### config.mk
export PLATFORM = ihp-sg13g2
export DESIGN_NAME = extreme_tracker16
export DESIGN_NICKNAME = d
export VERILOG_FILES = /design/src/rtl/dld_pkg.sv /design/src/rtl/Comparator16bit.sv /design/src/rtl/extreme_tracker16.sv
export SDC_FILE = /design/constraint.sdc
export NUM_CORES = 1
export LEC_CHECK = 0
export BUFFER_PORTS_ARGS = -buffer_cell sg13g2_buf_2
export CAP_MARGIN = 20
export CORE_ASPECT_RATIO = 1.4
export CORE_MARGIN = 22
export CORE_UTILIZATION = 45
export DETAILED_ROUTE_END_ITERATION = 10
export PLACE_DENSITY_LB_ADDON = 0.1
export SLEW_MARGIN = 30
export SYNTH_ARGS = -nofsm -noshare
export SYNTH_HDL_FRONTEND = slang
export SYNTH_SLANG_ARGS = --single-unit
### constraint.sdc
create_clock -name clk -period 3.6 [get_ports clk]
set_input_delay 0 -clock clk [delete_from_list [all_inputs] [get_ports clk]]
set_output_delay 0 -clock clk [all_outputs]
set_load 0.05 [all_outputs]
### src/rtl/dld_pkg.sv
// dld_pkg: shared tracker state encoding and sample width
package dld_pkg;
    typedef enum logic [1:0] {ST_IDLE, ST_RUN, ST_DONE} trk_state_t;
    localparam int SAMPLE_W = 16;
endpackage

### src/rtl/Comparator16bit.sv
// Comparator16bit: unsigned magnitude compare; ports a/b in, gt (a>b), eq (a==b) out
module Comparator16bit
    import dld_pkg::*;
(
    input  logic [SAMPLE_W-1:0] A,
    input  logic [SAMPLE_W-1:0] B,
    output logic                GT,
    output logic                EQ
);
    assign GT = A > B;
    assign EQ = A == B;
endmodule

### src/rtl/extreme_tracker16.sv
// extreme_tracker16: frame max/min tracker; ports clk rst start len din din_valid -> din_ready max_val min_val max_idx min_idx done len_err busy
module extreme_tracker16
    import dld_pkg::*;
#(
    parameter int CNT_W = 8
) (
    input  logic                clk,
    input  logic                rst,
    input  logic                start,
    input  logic [CNT_W-1:0]    len,
    input  logic [SAMPLE_W-1:0] din,
    input  logic                din_valid,
    output logic                din_ready,
    output logic [SAMPLE_W-1:0] max_val,
    output logic [SAMPLE_W-1:0] min_val,
    output logic [CNT_W-1:0]    max_idx,
    output logic [CNT_W-1:0]    min_idx,
    output logic                done,
    output logic                len_err,
    output logic                busy
);
    trk_state_t       state, nxt;
    logic [CNT_W-1:0] cnt, len_q;
    logic             zlen, acc, last, max_gt, max_eq, min_gt, min_eq;

    Comparator16bit cmp_max (.A(din), .B(max_val), .GT(max_gt), .EQ(max_eq));
    Comparator16bit cmp_min (.A(min_val), .B(din), .GT(min_gt), .EQ(min_eq));

    assign acc       = state == ST_RUN && din_valid;
    assign last      = cnt == len_q - CNT_W'(1);
    assign din_ready = state == ST_RUN;
    assign done      = state == ST_DONE;
    assign len_err   = done && zlen;
    assign busy      = state != ST_IDLE;

    always_comb begin
        nxt = ST_IDLE;
        if (state == ST_IDLE)
            nxt = start ? (len == '0 ? ST_DONE : ST_RUN) : ST_IDLE;
        else if (state == ST_RUN)
            nxt = acc && last ? ST_DONE : ST_RUN;
    end

    always_ff @(posedge clk or posedge rst) begin
        if (rst) begin
            state   <= ST_IDLE;
            cnt     <= '0;
            len_q   <= '0;
            zlen    <= 1'b0;
            max_val <= '0;
            min_val <= '0;
            max_idx <= '0;
            min_idx <= '0;
        end else begin
            state <= nxt;
            if (state == ST_IDLE && start) begin
                zlen <= len == '0;
                if (len == '0) begin
                    max_val <= '0;
                    min_val <= '0;
                    max_idx <= '0;
                    min_idx <= '0;
                end else begin
                    len_q <= len;
                    cnt   <= '0;
                end
            end
            if (acc) begin
                cnt <= cnt + CNT_W'(1);
                if (cnt == '0) begin
                    max_val <= din;
                    min_val <= din;
                    max_idx <= '0;
                    min_idx <= '0;
                end else begin
                    if (max_gt && !max_eq) begin
                        max_val <= din;
                        max_idx <= cnt;
                    end
                    if (min_gt && !min_eq) begin
                        min_val <= din;
                        min_idx <= cnt;
                    end
                end
            end
        end
    end
endmodule

### ihp-sg13g2_excerpts/config.mk
# Excerpt of ihp-sg13g2/config.mk
# A value set with ?= is a default, which the design's own settings replace.
export DONT_USE_CELLS += \
sg13g2_lgcp_1 \
sg13g2_sighold \
sg13g2_slgcp_1 \
sg13g2_dfrbp_2
export IO_PLACER_V ?= Metal2
export IO_PLACER_H ?= Metal3
export CORE_MARGIN ?= 17.5
export PLACE_DENSITY ?= 0.65
export MIN_ROUTING_LAYER    ?= Metal2
export MAX_ROUTING_LAYER    ?= Metal5
### ihp-sg13g2_excerpts/tech.lef
# Excerpt of ihp-sg13g2/lef/sg13g2_tech.lef
LAYER Metal2
  TYPE ROUTING ;
  DIRECTION VERTICAL ;
  PITCH 0.48 ;
  WIDTH 0.20 ;
END Metal2
LAYER Metal3
  TYPE ROUTING ;
  DIRECTION HORIZONTAL ;
  PITCH 0.42 ;
  WIDTH 0.20 ;
END Metal3
LAYER Metal4
  TYPE ROUTING ;
  DIRECTION VERTICAL ;
  PITCH 0.48 ;
  WIDTH 0.20 ;
END Metal4
LAYER Metal5
  TYPE ROUTING ;
  DIRECTION HORIZONTAL ;
  PITCH 0.42 ;
  WIDTH 0.20 ;
END Metal5
# Excerpt of ihp-sg13g2/lef/sg13g2_stdcell.lef
SITE CoreSite
  CLASS CORE ;
  SIZE 0.48 BY 3.78 ;
END CoreSite
### ihp-sg13g2_excerpts/setRC.tcl
# Excerpt of ihp-sg13g2/setRC.tcl
# kohm/um and pF/um, for estimates until the routed wires are extracted.
set_layer_rc -layer Metal2 -resistance 2.53519E-03 -capacitance 1.69121E-04
set_layer_rc -layer Metal3 -resistance 1.54329E-03 -capacitance 1.82832E-04
set_layer_rc -layer Metal4 -resistance 6.31424E-04 -capacitance 1.66454E-04
set_layer_rc -layer Metal5 -resistance 6.84051E-04 -capacitance 8.57431E-05
set_wire_rc -signal -resistance 2.07259E-03 -capacitance 1.73072E-04
set_wire_rc -clock -resistance 2.48603E-03 -capacitance 1.44812E-04
### ihp-sg13g2_excerpts/cells.lib
/* An excerpt, not the whole library; the values are those that the flow read. Cells: for some kinds
   of gate, the type with the most total area after synthesis (run 1). Some cells of the worst setup
   path after layout (run 1) are included. Some of that path's arcs have their delay table, with
   only the index points near the path's slews and loads. The other tables are samples, cut to their
   first index points. Other cells, attributes and tables are omitted. */
/* ihp-sg13g2/lib/sg13g2_stdcell_typ_1p20V_25C.lib */
library (sg13g2_stdcell_typ_1p20V_25C) {
  delay_model : table_lookup;
  capacitive_load_unit (1,pf);
  leakage_power_unit : "1pW";
  time_unit : "1ns";
  voltage_unit : "1V";
  input_threshold_pct_fall : 50;
  input_threshold_pct_rise : 50;
  nom_temperature : 25;
  nom_voltage : 1.2;
  output_threshold_pct_fall : 50;
  output_threshold_pct_rise : 50;
  slew_lower_threshold_pct_fall : 20;
  slew_lower_threshold_pct_rise : 20;
  slew_upper_threshold_pct_fall : 80;
  slew_upper_threshold_pct_rise : 80;
  operating_conditions (sg13g2_stdcell_typ_1p20V_25C) {
    process : 1;
    temperature : 25;
    voltage : 1.2;
  }
  lu_table_template (TIMING_DELAY_7x7ds1) {
    variable_1 : input_net_transition;
    variable_2 : total_output_net_capacitance;
  }
  power_lut_template (passive_POWER_7x1ds1) {
    variable_1 : input_transition_time;
  }
  cell (sg13g2_a21oi_1) {
    area : 9.072;
    pin (Y) {
      direction : "output";
      function : "!((A1*A2)+B1)";
      timing () {
        related_pin : "A2";
        timing_sense : negative_unate;
        timing_type : combinational;
        cell_rise (TIMING_DELAY_7x7ds1) {
          index_1 ("0.0186, 0.0966");
          index_2 ("0.001, 0.0234");
          values ( \
            "0.0549455, 0.186451", \
            "0.0831245, 0.219637" \
          );
        }
      }
    }
    pin (A1) {
      direction : "input";
      capacitance : 0.00301392;
      rise_capacitance : 0.00298592;
      fall_capacitance : 0.00304192;
    }
    pin (A2) {
      direction : "input";
      capacitance : 0.00304949;
      rise_capacitance : 0.00309582;
      fall_capacitance : 0.00300316;
    }
    pin (B1) {
      direction : "input";
      capacitance : 0.00287829;
      rise_capacitance : 0.0029488;
      fall_capacitance : 0.00280779;
    }
  }
  cell (sg13g2_and2_1) {
    area : 9.072;
    cell_leakage_power : 137.61;
    pin (X) {
      direction : "output";
      function : "(A*B)";
    }
    pin (A) {
      direction : "input";
      capacitance : 0.00254256;
      rise_capacitance : 0.00254437;
      fall_capacitance : 0.00254074;
    }
    pin (B) {
      direction : "input";
      capacitance : 0.00253612;
      rise_capacitance : 0.0025895;
      fall_capacitance : 0.00248274;
    }
  }
  cell (sg13g2_buf_1) {
    area : 7.2576;
    pin (X) {
      direction : "output";
      function : "A";
      timing () {
        related_pin : "A";
        timing_sense : positive_unate;
        timing_type : combinational;
        cell_rise (TIMING_DELAY_7x7ds1) {
          index_1 ("0.0966, 0.174");
          index_2 ("0.001, 0.0234, 0.039, 0.0648");
          values ( \
            "0.0829743, 0.149228, 0.192875, 0.26469", \
            "0.103788, 0.170779, 0.214343, 0.286279" \
          );
        }
      }
    }
    pin (A) {
      direction : "input";
      capacitance : 0.00226339;
      rise_capacitance : 0.00229273;
      fall_capacitance : 0.00223405;
    }
  }
  cell (sg13g2_dfrbpq_1) {
    area : 48.9888;
    cell_leakage_power : 510.516;
    pin (Q) {
      direction : "output";
      function : "IQ";
    }
    pin (CLK) {
      direction : "input";
      capacitance : 0.00276968;
      rise_capacitance : 0.00296935;
      fall_capacitance : 0.00253673;
      internal_power () {
        rise_power (passive_POWER_7x1ds1) {
          index_1 ("0.0186, 0.0966, 0.174");
          values ( \
            "0.0110468, 0.0106605, 0.0106869" \
          );
        }
      }
    }
    pin (D) {
      direction : "input";
      capacitance : 0.00141962;
      rise_capacitance : 0.00140953;
      fall_capacitance : 0.00142972;
    }
    pin (RESET_B) {
      direction : "input";
      capacitance : 0.00508666;
      rise_capacitance : 0.00509659;
      fall_capacitance : 0.00507838;
    }
    ff (IQ,IQN) {
      clear : "RESET_B'";
      clocked_on : "CLK";
      next_state : "D";
    }
  }
  cell (sg13g2_mux2_1) {
    area : 18.144;
    cell_leakage_power : 246.339;
    pin (X) {
      direction : "output";
      function : "(!S*A0)+(S*A1)";
    }
    pin (A0) {
      direction : "input";
      capacitance : 0.00278055;
      rise_capacitance : 0.00282301;
      fall_capacitance : 0.00273808;
    }
    pin (A1) {
      direction : "input";
      capacitance : 0.00288461;
      rise_capacitance : 0.0029269;
      fall_capacitance : 0.00284232;
    }
    pin (S) {
      direction : "input";
      capacitance : 0.00505031;
      rise_capacitance : 0.00509659;
      fall_capacitance : 0.00500403;
    }
  }
  cell (sg13g2_nand2_1) {
    area : 7.2576;
    cell_leakage_power : 81.2456;
    pin (Y) {
      direction : "output";
      function : "!(A*B)";
    }
    pin (A) {
      direction : "input";
      capacitance : 0.00288593;
      rise_capacitance : 0.00292764;
      fall_capacitance : 0.00284422;
    }
    pin (B) {
      direction : "input";
      capacitance : 0.00297812;
      rise_capacitance : 0.00309603;
      fall_capacitance : 0.0028602;
    }
  }
  cell (sg13g2_nand3_1) {
    area : 9.072;
    pin (Y) {
      direction : "output";
      function : "!(A*B*C)";
      timing () {
        related_pin : "C";
        timing_sense : negative_unate;
        timing_type : combinational;
        cell_fall (TIMING_DELAY_7x7ds1) {
          index_1 ("0.0186, 0.0966");
          index_2 ("0.001, 0.0234");
          values ( \
            "0.0571511, 0.192513", \
            "0.0828929, 0.223763" \
          );
        }
      }
    }
    pin (A) {
      direction : "input";
      capacitance : 0.00287977;
      rise_capacitance : 0.00291574;
      fall_capacitance : 0.0028438;
    }
    pin (B) {
      direction : "input";
      capacitance : 0.00300949;
      rise_capacitance : 0.00311491;
      fall_capacitance : 0.00290407;
    }
    pin (C) {
      direction : "input";
      capacitance : 0.00297917;
      rise_capacitance : 0.00310025;
      fall_capacitance : 0.00285809;
    }
  }
  cell (sg13g2_nor4_2) {
    area : 21.7728;
    pin (Y) {
      direction : "output";
      function : "!(A+B+C+D)";
      timing () {
        related_pin : "A";
        timing_sense : negative_unate;
        timing_type : combinational;
        cell_rise (TIMING_DELAY_7x7ds1) {
          index_1 ("0.0966, 0.174");
          index_2 ("0.001, 0.0468");
          values ( \
            "0.13666, 0.41212", \
            "0.153314, 0.431654" \
          );
        }
      }
    }
    pin (A) {
      direction : "input";
      capacitance : 0.00575888;
      rise_capacitance : 0.00569235;
      fall_capacitance : 0.0058254;
    }
    pin (B) {
      direction : "input";
      capacitance : 0.00571716;
      rise_capacitance : 0.00569981;
      fall_capacitance : 0.0057345;
    }
    pin (C) {
      direction : "input";
      capacitance : 0.00567206;
      rise_capacitance : 0.00570015;
      fall_capacitance : 0.00564397;
    }
    pin (D) {
      direction : "input";
      capacitance : 0.00553397;
      rise_capacitance : 0.00571868;
      fall_capacitance : 0.00534926;
    }
  }
  cell (sg13g2_o21ai_1) {
    area : 9.072;
    cell_leakage_power : 126.64;
    pin (Y) {
      direction : "output";
      function : "!((A1+A2)*B1)";
    }
    pin (A1) {
      direction : "input";
      capacitance : 0.00337155;
      rise_capacitance : 0.00346418;
      fall_capacitance : 0.00327892;
    }
    pin (A2) {
      direction : "input";
      capacitance : 0.0033406;
      rise_capacitance : 0.00352754;
      fall_capacitance : 0.00315366;
    }
    pin (B1) {
      direction : "input";
      capacitance : 0.00320963;
      rise_capacitance : 0.00329962;
      fall_capacitance : 0.00311964;
    }
  }
}
Word level (Yosys, flattened, before mapping)
Cells that the tools add are included.
- output and inout bits: 52
- word-level logic and storage cells: 62
- flip-flop bits (word level): 67
- input bits: 28
- multiplexer cells: 28
- eq/ne operators: 6
- order comparisons: 2
- bitwise gates (word level): 1
- reductions and logical operators: 15
- add/subtract/negate cells: 2
- operators with widths (cell ; count):
    $mux W16 ; 10
    $mux W8 ; 13
    $eq A16 B16 Y1 ; 2
    $gt A16 B16 Y1 ; 2
    $logic_not A8 Y1 ; 2
    $mux W2 ; 5
    $add A8 B1 Y8 const B ; 1
    $eq A8 B8 Y1 ; 1
    $sub A8 B1 Y8 const B ; 1
    $logic_and A1 B1 Y1 ; 6
    $reduce_and A2 Y1 ; 2
    $reduce_bool A2 Y1 ; 2
    $eq A2 B1 Y1 const B ; 1
    $eq A2 B2 Y1 const B ; 1
    $logic_not A1 Y1 ; 2
    $logic_not A2 Y1 ; 1
    $ne A2 B2 Y1 const B ; 1
    $not A1 Y1 ; 1

Longest topological paths before layout
Gate-level depths: netlist (run 1).
- word-level depth: 6
- mapped depth: 11
- depth with buffers taken out: 8

Cells and area by module
Synthesis (run 1) repeated with hierarchy kept, for this count alone.
- cells, all modules: 446
- area, all modules: 6934.5 µm²
- modules (own cells, without submodules) (module ; cells an instance ; area each (µm²) ; times used ; sequential area each (µm²)):
    extreme_tracker16 ; 302 ; 5483.1 ; 1 ; 3282.2
    Comparator16bit ; 72 ; 725.7 ; 2 ; 0.0

Worst setup path after synthesis (run 1)
OpenSTA, ideal clock, no wires.
- path kind: reg-to-reg
- start point: reg max_val[15]
- end point: reg max_val[9]
- data required time: 3.478 ns
- period minus slack after synthesis: 1.642 ns
- library setup time: 0.122 ns
- cell stages (with the launch flop): 11
- path slack: 1.958 ns
- path buffers: 2
- arrival time: 1.520 ns
- path through: dfrbpq_1 -> xnor2_1 -> nand4_1 -> nor4_2 -> nand4_1 -> inv_1 -> a21o_1 -> a21o_1 -> buf_8 -> buf_16 -> mux2_1
- word-level cells in the longest chain between the ends: 6
- elaborated cells between the ends (all ways): 7
- classes of those cells: order compare: 1; eq/ne: 1; mux: 3; reduce/logical: 2
- RTL lines (what ; RTL line ; RTL):
    start, declared ; extreme_tracker16.sv:14 ; output logic [SAMPLE_W-1:0] max_val,
    start signal, assigned ; extreme_tracker16.sv:71 ; max_val <= din;
    start signal, assigned ; extreme_tracker16.sv:77 ; max_val <= din;
    parallel branches: the longest is 2 deep, another holds $gt A16 B16 Y1 ; - ;
    $logic_and A1 B1 Y1 (*) ; extreme_tracker16.sv:76 ; if (max_gt && !max_eq) begin
    $mux W16 (*) ; extreme_tracker16.sv:76 ;
    $mux W16 (*) ; extreme_tracker16.sv:70 ; if (cnt == '0) begin
    $mux W16 (*) ; extreme_tracker16.sv:68 ; if (acc) begin
Every way passes the cells marked *.
A chain may end at the register's enable or synchronous reset.

Final worst setup path (run 1)
- start point: reg min_val[7]
- end point: reg min_val[7]
- word-level cells in the longest chain between the ends: 6
- elaborated cells between the ends (all ways): 9
- classes of those cells: order compare: 1; eq/ne: 1; mux: 5; reduce/logical: 2
- RTL lines (what ; RTL line ; RTL):
    start, declared ; extreme_tracker16.sv:15 ; output logic [SAMPLE_W-1:0] min_val,
    start signal, assigned ; extreme_tracker16.sv:72 ; min_val <= din;
    start signal, assigned ; extreme_tracker16.sv:81 ; min_val <= din;
    parallel branches: the longest is 5 deep, another holds $gt A16 B16 Y1 ; - ;
    $mux W16 (*) ; extreme_tracker16.sv:68 ;
Marked as above.

Use of the excerpt's cells after synthesis (run 1)
- instances and area (cell type ; count ; total area (µm²)):
    dfrbpq_1 ; 67 ; 3282.2
    mux2_1 ; 38 ; 689.5
    nand2_1 ; 45 ; 326.6
    o21ai_1 ; 36 ; 326.6
    and2_1 ; 35 ; 317.5
    a21oi_1 ; 23 ; 208.7
    nand3_1 ; 19 ; 172.4
    buf_1 ; 21 ; 152.4
    nor4_2 ; 3 ; 65.3
    types not in the excerpt (21) ; 161 ; 1774.4
    all cells ; 448 ; 7315.6

Worst setup path after layout (run 1), arc by arc
Extracted parasitics: loads include the wires, and delays are computed at the effective capacitance, not at the whole load.
- path kind: reg-to-reg
- clock arrival at the launching flip-flop: 0.2978 ns
- arcs (cell type ; arc ; edges ; wire delay to the input (ns) ; slew at the input (ns) ; load (pF) ; arc delay (ns) ; output arrival (ns)):
    dfrbpq_1 ; CLK -> Q ; rise -> rise ; 0.0000 ; 0.0277 ; 0.0255 ; 0.2317 ; 0.5294
    xnor2_1 ; B -> Y ; rise -> rise ; 0.0003 ; 0.1094 ; 0.0037 ; 0.1121 ; 0.6419
    nand3_1 ; C -> Y ; rise -> fall ; 0.0000 ; 0.0738 ; 0.0126 ; 0.1473 ; 0.7892
    nor4_2 ; A -> Y ; fall -> rise ; 0.0002 ; 0.1282 ; 0.0080 ; 0.1856 ; 0.9750
    a21oi_1 ; A1 -> Y ; rise -> fall ; 0.0001 ; 0.1305 ; 0.0076 ; 0.1108 ; 1.0859
    a21oi_1 ; A2 -> Y ; fall -> rise ; 0.0000 ; 0.0785 ; 0.0056 ; 0.1045 ; 1.1904
    o21ai_1 ; A1 -> Y ; rise -> fall ; 0.0001 ; 0.0812 ; 0.0088 ; 0.1034 ; 1.2938
    a21oi_2 ; A2 -> Y ; fall -> rise ; 0.0001 ; 0.0730 ; 0.0211 ; 0.1310 ; 1.4249
    buf_1 ; A -> X ; rise -> rise ; 0.0002 ; 0.1496 ; 0.0265 ; 0.1724 ; 1.5975
    buf_1 ; A -> X ; rise -> rise ; 0.0002 ; 0.1145 ; 0.0526 ; 0.2350 ; 1.8328
    mux2_1 ; S -> X ; rise -> fall ; 0.0009 ; 0.2186 ; 0.0034 ; 0.2090 ; 2.0427
- arrival time: 2.0427 ns
- data required time: 3.7810 ns
- path slack: 1.7383 ns

==> qor.csv, run 1 <==
stage;metric;value;unit
worst_setup_path;type of the worst setup path;flop to flop;
floorplanning;width of the die;152;um
sta;# setup viols final;0;
sta;relative slew slack;87.0;%
clock_network;Clock H-tree levels;4;
sta;maximum clock frequency;0.537;GHz
floorplanning;initial core utilization;46.2;%
synthesis;syn nets;476;
synthesis;share of the synthesized area in the top cell type;44.9;%
final_layout;Final Net Count;591;
synthesis;number of warnings issued by yosys;1;
routing;detailed-routing iteration count for the pre-antenna-repair pass;4;
synthesis;register bit total from synthesis;67;
worst_setup_path;number of logic stages on the critical path including buffering;10;
floorplanning;number of primary I/O pins;80;
synthesis;Primary FF master, synth;sg13g2_dfrbpq_1;
synthesis;xor/xnor cell area share of the yosys netlist;5.95;%
synthesis;Unique masters post-synth;30;
clock_network;clock transition time at the flip-flop clock pins of the worst setup and hold paths;0.03;ns
worst_setup_path;crit path launch type;flop;
floorplanning;floorplan row count;39;
synthesis;cell type contributing the most total cell area after synthesis;sg13g2_dfrbpq_1;
pwr;Pleak;490;nW
job;Max Cap Violations;0;
sta;Final Hold Fails;0;
sta;ratio of final minimum period to clock period;51.7;%
sta;RSZ-0062 raised after global routing;false;
placement;IO buf count;79;
sta;clock tree skew after final layout;0.0133;ns
sta;max-fanout violation count;1;
min_path;number of cells on the worst hold path;4;
synthesis;syn_area_per_cell;16.3;um^2
pwr;peak supply drop;3.35;mV
placement;detailed placement HPWL;11800;um
placement;last weighted congestion value of the routability-driven placer;0.538;
global_routing;overall global routing resource usage;7.10;%
routing;Detail Route Metal3 WL;6190;um
floorplanning;tapcells inserted;0;
final_layout;FF/Latch Area;3280;um^2
synthesis;simple-gate share of the synthesized area;22.7;%
synthesis;dominant combinational cell family by area after synthesis;simple AND/OR/NAND/NOR gates;
sta;worst hold slack;0.0443;ns
global_routing;global route overflow;0;
final_layout;area occupied by multi-input gates;3550;um^2
worst_setup_path;data required time of the worst path;3.78;ns
worst_setup_path;CP Max Fanout;8;
routing;post-DR wirelength/cell;26.6;um
synthesis;most repeated cell in the gate-level netlist after synthesis;sg13g2_dfrbpq_1;
worst_setup_path;cell-by-cell trace of the critical path;xnor2_1, nand3_1, nor4_2, a21oi_1, a21oi_1, o21ai_1, a21oi_2, buf_1, buf_1, mux2_1;
sta;post-route setup TNS;0;ns
final_layout;antenna cell count;0;
floorplanning;DIE AREA;29600;um^2
clock_network;Max clock buf depth;2;
clock_network;number of clock buffers inserted by TritonCTS;17;
worst_setup_path;critical path capture point type;flop;
global_routing;number of global-route vias before repair;3335;
global_routing;global-route wire length before repair;23300;um
synthesis;share of synthesized area spent on multiplexers;9.42;%
clock_network;number of buffers inserted by hold repair at cts;24;
routing;drt via density;5.82;
sta;final period demand of the worst path;1.86;ns
routing;initial drt markers;173;
routing;Metal2 Routed Length;8710;um
pwr;pwr dens;441;nW/um^2
routing;ANT nets after route;0;
synthesis;fraction of the mapped netlist area in compound gates;10.4;%
synthesis;Post-Syn Instances;448;
worst_setup_path;Slowest Stage Delay on Critical Path;0.24;ns
synthesis;proportion of synthesized chip area in sequential cells;44.9;%
clock_network;cts repair resizes;0;
outcome;result of the run;finished with violations;
final_layout;area added between synthesis and finish;23.6;%
clock_network;clk root buf;sg13g2_buf_8;
floorplanning;chip height;195;um
routing;routed length on Metal4;345;um
sta;actual slew at the worst max-slew pin;0.325;ns
synthesis;most area-consuming cells after synthesis;sg13g2_dfrbpq_1 (45%), sg13g2_mux2_1 (9.4%), sg13g2_nand2_1 (4.5%);
clock_network;Post-CTS Setup Bufs;0;
outcome;violations in the final reports;max-fanout violations;
routing;routed vias;3342;
synthesis;Cell Area, Synth;7320;um^2
clock_network;clock latency reported for the late side of the worst-skew pair;0.30;ns
global_routing;pin count of the biggest net entering global routing;17;
worst_setup_path;endpoint arrival time on the critical path;2.04;ns
worst_setup_path;standard cell with the maximum stage delay on the critical path;sg13g2_buf_1;
final_layout;Fill cells;868;
floorplanning;Core Footprint;15900;um^2
final_layout;fraction of final layout cells sized beyond drive strength 1;17.6;%
clock_network;CTS tree;built;
routing;final routed wirelength across all metal layers;15200;um
routing;DRC violation count after routing;0;
synthesis;top cells by instance count after synthesis;sg13g2_dfrbpq_1 (67), sg13g2_nand2_1 (45), sg13g2_mux2_1 (38), sg13g2_o21ai_1 (36), sg13g2_and2_1 (35);
pwr;total power consumption of the routed design;3.99;mW
clock_network;number of clock sinks seen by CTS;67;
sta;final count of pins violating max slew;0;
worst_setup_path;kind of cell adding the most delay to the critical path;compound AO/OA/AOI/OAI gates;
worst_setup_path;logic depth of the worst register-to-register path;10;
worst_setup_path;number of buffers and inverters on the critical path;2;
min_path;Hold Path Class;input port to flop;
global_routing;number of antenna violations at the first check in global routing;0;
==> area by class of cell <==
type                    count  share of cell area, %
inverters                  16                  0.963
clock inverters            13                  0.783
repair buffers            130                   14.4
flip-flops and latches     67                   36.3
multi-input cells         331                   39.2
clock buffers              17                   8.29
==> sequential cells by signal (all words and copies together) (netlist names) <==
register,flops
max_val,16
min_val,16
cnt,8
len_q,8
max_idx,8
min_idx,8
state,2
zlen,1
==> routing by layer <==
| layer | vias to the layer above | part of all wire, % | GRT usage (%) |
|---|---|---|---|
| Metal1 | 1798 | - | - |
| Metal2 | 1473 | 57 | 19.3 |
| Metal3 | 67 | 41 | 10.1 |
| Metal4 | 4 | 2.3 | 0.123 |
| Metal5 | - | 0.052 | 0 |
==> per-stage QoR <==
stage                     area [um^2]  instances  util [%]  worst slack (ns)
after floorplan                  7320        448         -              1.96
after global placement           7830        520      49.4              1.81
after detailed placement         7830        520      49.4              1.75
after CTS                        9040        574      57.0              1.73
after global routing             9040        574      57.0              1.59
final                            9040        574      57.0              1.74
==> where the power goes <==
group          switching, mW  internal (mW)  total [mW]
clock                  0.275          0.675       0.950
sequential             0.186           1.41        1.59
combinational          0.836          0.611        1.45
==> logic make-up after synthesis <==
logic type,Yosys count
mux,38
compound gates,76
flops,67
xor+xnor,30
simple gates,187
buf+inv,50
==> worst reg2reg max path, delay by kind of cell, from the launching register on <==
family                 cells  stage delay [ns]
multiplexers               1             0.21
AO/OA/AOI/OAI              4             0.44
buffers and inverters      2             0.41
XOR/XNOR                   1             0.11
AND/OR/NAND/NOR            2             0.34
flip-flops                 1             0.23
==> final timing paths <==
kind	startpoint	to	slack, ns
max	min_val[7]	min_val[7]	1.74
min	din_valid	cnt[1]	0.04
max reg2reg	min_val[7]	min_val[7]	1.74
min reg2reg	zlen	zlen	0.28
max in group asynchronous	rst	min_val[3]	2.61
min in group asynchronous	rst	max_val[15]	0.06
==> placed cells by master (no fill, tap or decap), drive strengths merged, types with 7 or more instances in the layout <==
cell,count
buf,123
dfrbpq,67
nand2,45
mux2,38
o21ai,36
and2,35
inv,29
nand2b,28
a21oi,25
dlygate4sd3,24
xnor2,21
nand3,19
nor2b,18
nor2,16
xor2,9
a21o,8
nor4,7
Note: power is estimated with default switching activity, not from simulation.
==> inputs of run 2 (changes only) <==
clock period = 1.8 ns   (was 3.6 ns; I/O delays follow)
==> run 2 against run 1 <==
The run still ends with max-fanout violations unresolved. Die area unchanged. Hold slack better by 0.013 ns. Setup slack worse by 1.6 ns. Via count up 0.48%. Combinational power up 100%. Critical path type unchanged. Clock skew about the same. Design area up 1.0%. Global-route usage about the same. Final cell count up 0.87%.
==> qor.csv, run 2 (synthesis gave the netlist of run 1 again) <==
stage;metric;value;unit
clock_network;Max clock buf depth;2;
placement;IO buf count;79;
final_layout;Final Net Count;596;
floorplanning;width of the die;152;um
sta;# setup viols final;0;
global_routing;number of antenna violations at the first check in global routing;0;
final_layout;Fill cells;871;
sta;final count of pins violating max slew;0;
final_layout;antenna cell count;0;
worst_setup_path;crit path launch type;flop;
worst_setup_path;CP Max Fanout;8;
sta;ratio of final minimum period to clock period;92.9;%
final_layout;most used cells in the layout excluding fill and tap cells;sg13g2_buf_2 (83), sg13g2_dfrbpq_1 (67), sg13g2_nand2_1 (45);
global_routing;global route overflow;0;
sta;maximum clock frequency;0.598;GHz
job;Max Cap Violations;0;
floorplanning;DIE AREA;29600;um^2
routing;DRC violation count after routing;0;
final_layout;largest registers;max_val x16, min_val x16;
clock_network;clock transition time at the flip-flop clock pins of the worst setup and hold paths;0.03;ns
sta;max-fanout violation count;1;
clock_network;clock latency reported for the late side of the worst-skew pair;0.30;ns
clock_network;Clock H-tree levels;4;
final_layout;fraction of final layout cells sized beyond drive strength 1;18.8;%
worst_setup_path;type of the worst setup path;flop to flop;
routing;Detail Route Metal3 WL;6190;um
sta;final period demand of the worst path;1.67;ns
floorplanning;chip height;195;um
sta;relative slew slack;87.2;%
global_routing;number of global-route vias before repair;3349;
global_routing;global-route wire length before repair;23200;um
outcome;result of the run;finished with violations;
pwr;Pleak;485;nW
sta;RSZ-0062 raised after global routing;false;
placement;last weighted congestion value of the routability-driven placer;0.537;
global_routing;overall global routing resource usage;7.06;%
routing;final routed wirelength across all metal layers;15300;um
floorplanning;initial core utilization;46.2;%
routing;Metal2 Routed Length;8900;um
sta;worst hold slack;0.0571;ns
floorplanning;floorplan row count;39;
routing;detailed-routing iteration count for the pre-antenna-repair pass;4;
outcome;violations in the final reports;max-fanout violations;
min_path;Hold Path Class;input port to flop;
clock_network;number of clock sinks seen by CTS;67;
routing;post-DR wirelength/cell;26.4;um
final_layout;leading cell type in the layout, fill and taps excluded;sg13g2_buf_2;
worst_setup_path;data required time of the worst path;1.98;ns
floorplanning;number of primary I/O pins;80;
pwr;peak supply drop;10.0;mV
routing;routed vias;3358;
final_layout;area occupied by multi-input gates;3550;um^2
sta;clock tree skew after final layout;0.0132;ns
worst_setup_path;critical path capture point type;flop;
worst_setup_path;endpoint arrival time on the critical path;1.85;ns
clock_network;number of clock buffers inserted by TritonCTS;17;
clock_network;CTS tree;built;
final_layout;FF/Latch Area;3280;um^2
routing;drt via density;5.80;
routing;initial drt markers;167;
sta;Final Hold Fails;0;
final_layout;area added between synthesis and finish;24.8;%
placement;placed cell area;7910;um^2
final_layout;final std cell area, no fill;9130;um^2
global_routing;pin count of the biggest net entering global routing;17;
placement;detailed placement HPWL;11900;um
pwr;total power consumption of the routed design;8.06;mW
routing;routed length on Metal4;165;um
floorplanning;Core Footprint;15900;um^2
pwr;pwr dens;882;nW/um^2
clock_network;clk root buf;sg13g2_buf_8;
sta;post-route setup TNS;0;ns
final_layout;final core occ;57.6;%
floorplanning;tapcells inserted;0;
routing;ANT nets after route;0;
sta;actual slew at the worst max-slew pin;0.320;ns
-- run 2: cell count changes in the layout (fill, tap and decap cells not counted), sizes merged --
cell  delta
buf      +5
-- run 2: worst paths after layout --
kind                       slack (ns)          end        start  depth (start not counted)
setup / recovery                 0.13   max_val[8]  max_val[13]                          9
hold / removal                   0.06         zlen        start                          5
setup reg to reg                 0.13   max_val[8]  max_val[13]                          9
hold reg to reg                  0.29         zlen         zlen                          2
max in group asynchronous        1.32  max_val[15]          rst                          4
min in group asynchronous        0.12   min_val[1]          rst                          3
-- run 2: area by class of cell --
type | count | share of cell area (%)
clock buffer | 17 | 8.21
clock inverter | 13 | 0.775
inverter | 16 | 0.954
multi-input combinational | 331 | 38.8
sequential | 67 | 35.9
timing repair buffer | 135 | 15.3
-- run 2: power breakdown --
| part | switching, mW | total [mW] | internal (mW) |
|---|---|---|---|
| Clock | 0.550 | 1.90 | 1.35 |
| Sequential | 0.369 | 3.18 | 2.81 |
| Combinational | 1.69 | 2.97 | 1.28 |
| Total | 2.61 | 8.06 | 5.44 |
-- run 2: per-stage QoR --
stage / worst slack, ns / cells
final: 0.128 / 579
after global routing: 0.00428 / 579
after CTS: 0.141 / 578
after detailed placement: 0.144 / 524
after global placement: 0.180 / 524
after floorplan: 0.158 / 448
-- run 2: repair_timing --
item | 4_1_cts | 5_1_grt
setup endpoints to repair | 0 | 2
gates resized for setup | 0 | 0
hold buffers | 24 | 0
hold endpoints to repair | 40 | 0
setup buffers | 0 | 1
-- run 2: routing by layer --
layer	up-vias	global-route usage (%)	part of all wire [%]
Metal2	1511	19.3	58
Metal3	41	10.0	41
Metal4	0	0	1.1
Metal1	1806	-	-
Metal5	-	0	0
-- run 2: critical path, cell delays in order (launching register included) --
cell,delay [ns]
sg13g2_dfrbpq_1,0.22
sg13g2_xnor2_1,0.12
sg13g2_nand4_1,0.20
sg13g2_nor4_2,0.20
sg13g2_nand4_1,0.14
sg13g2_inv_1,0.06
sg13g2_a21o_1,0.10
sg13g2_a21o_1,0.16
sg13g2_buf_2,0.17
sg13g2_mux2_1,0.19
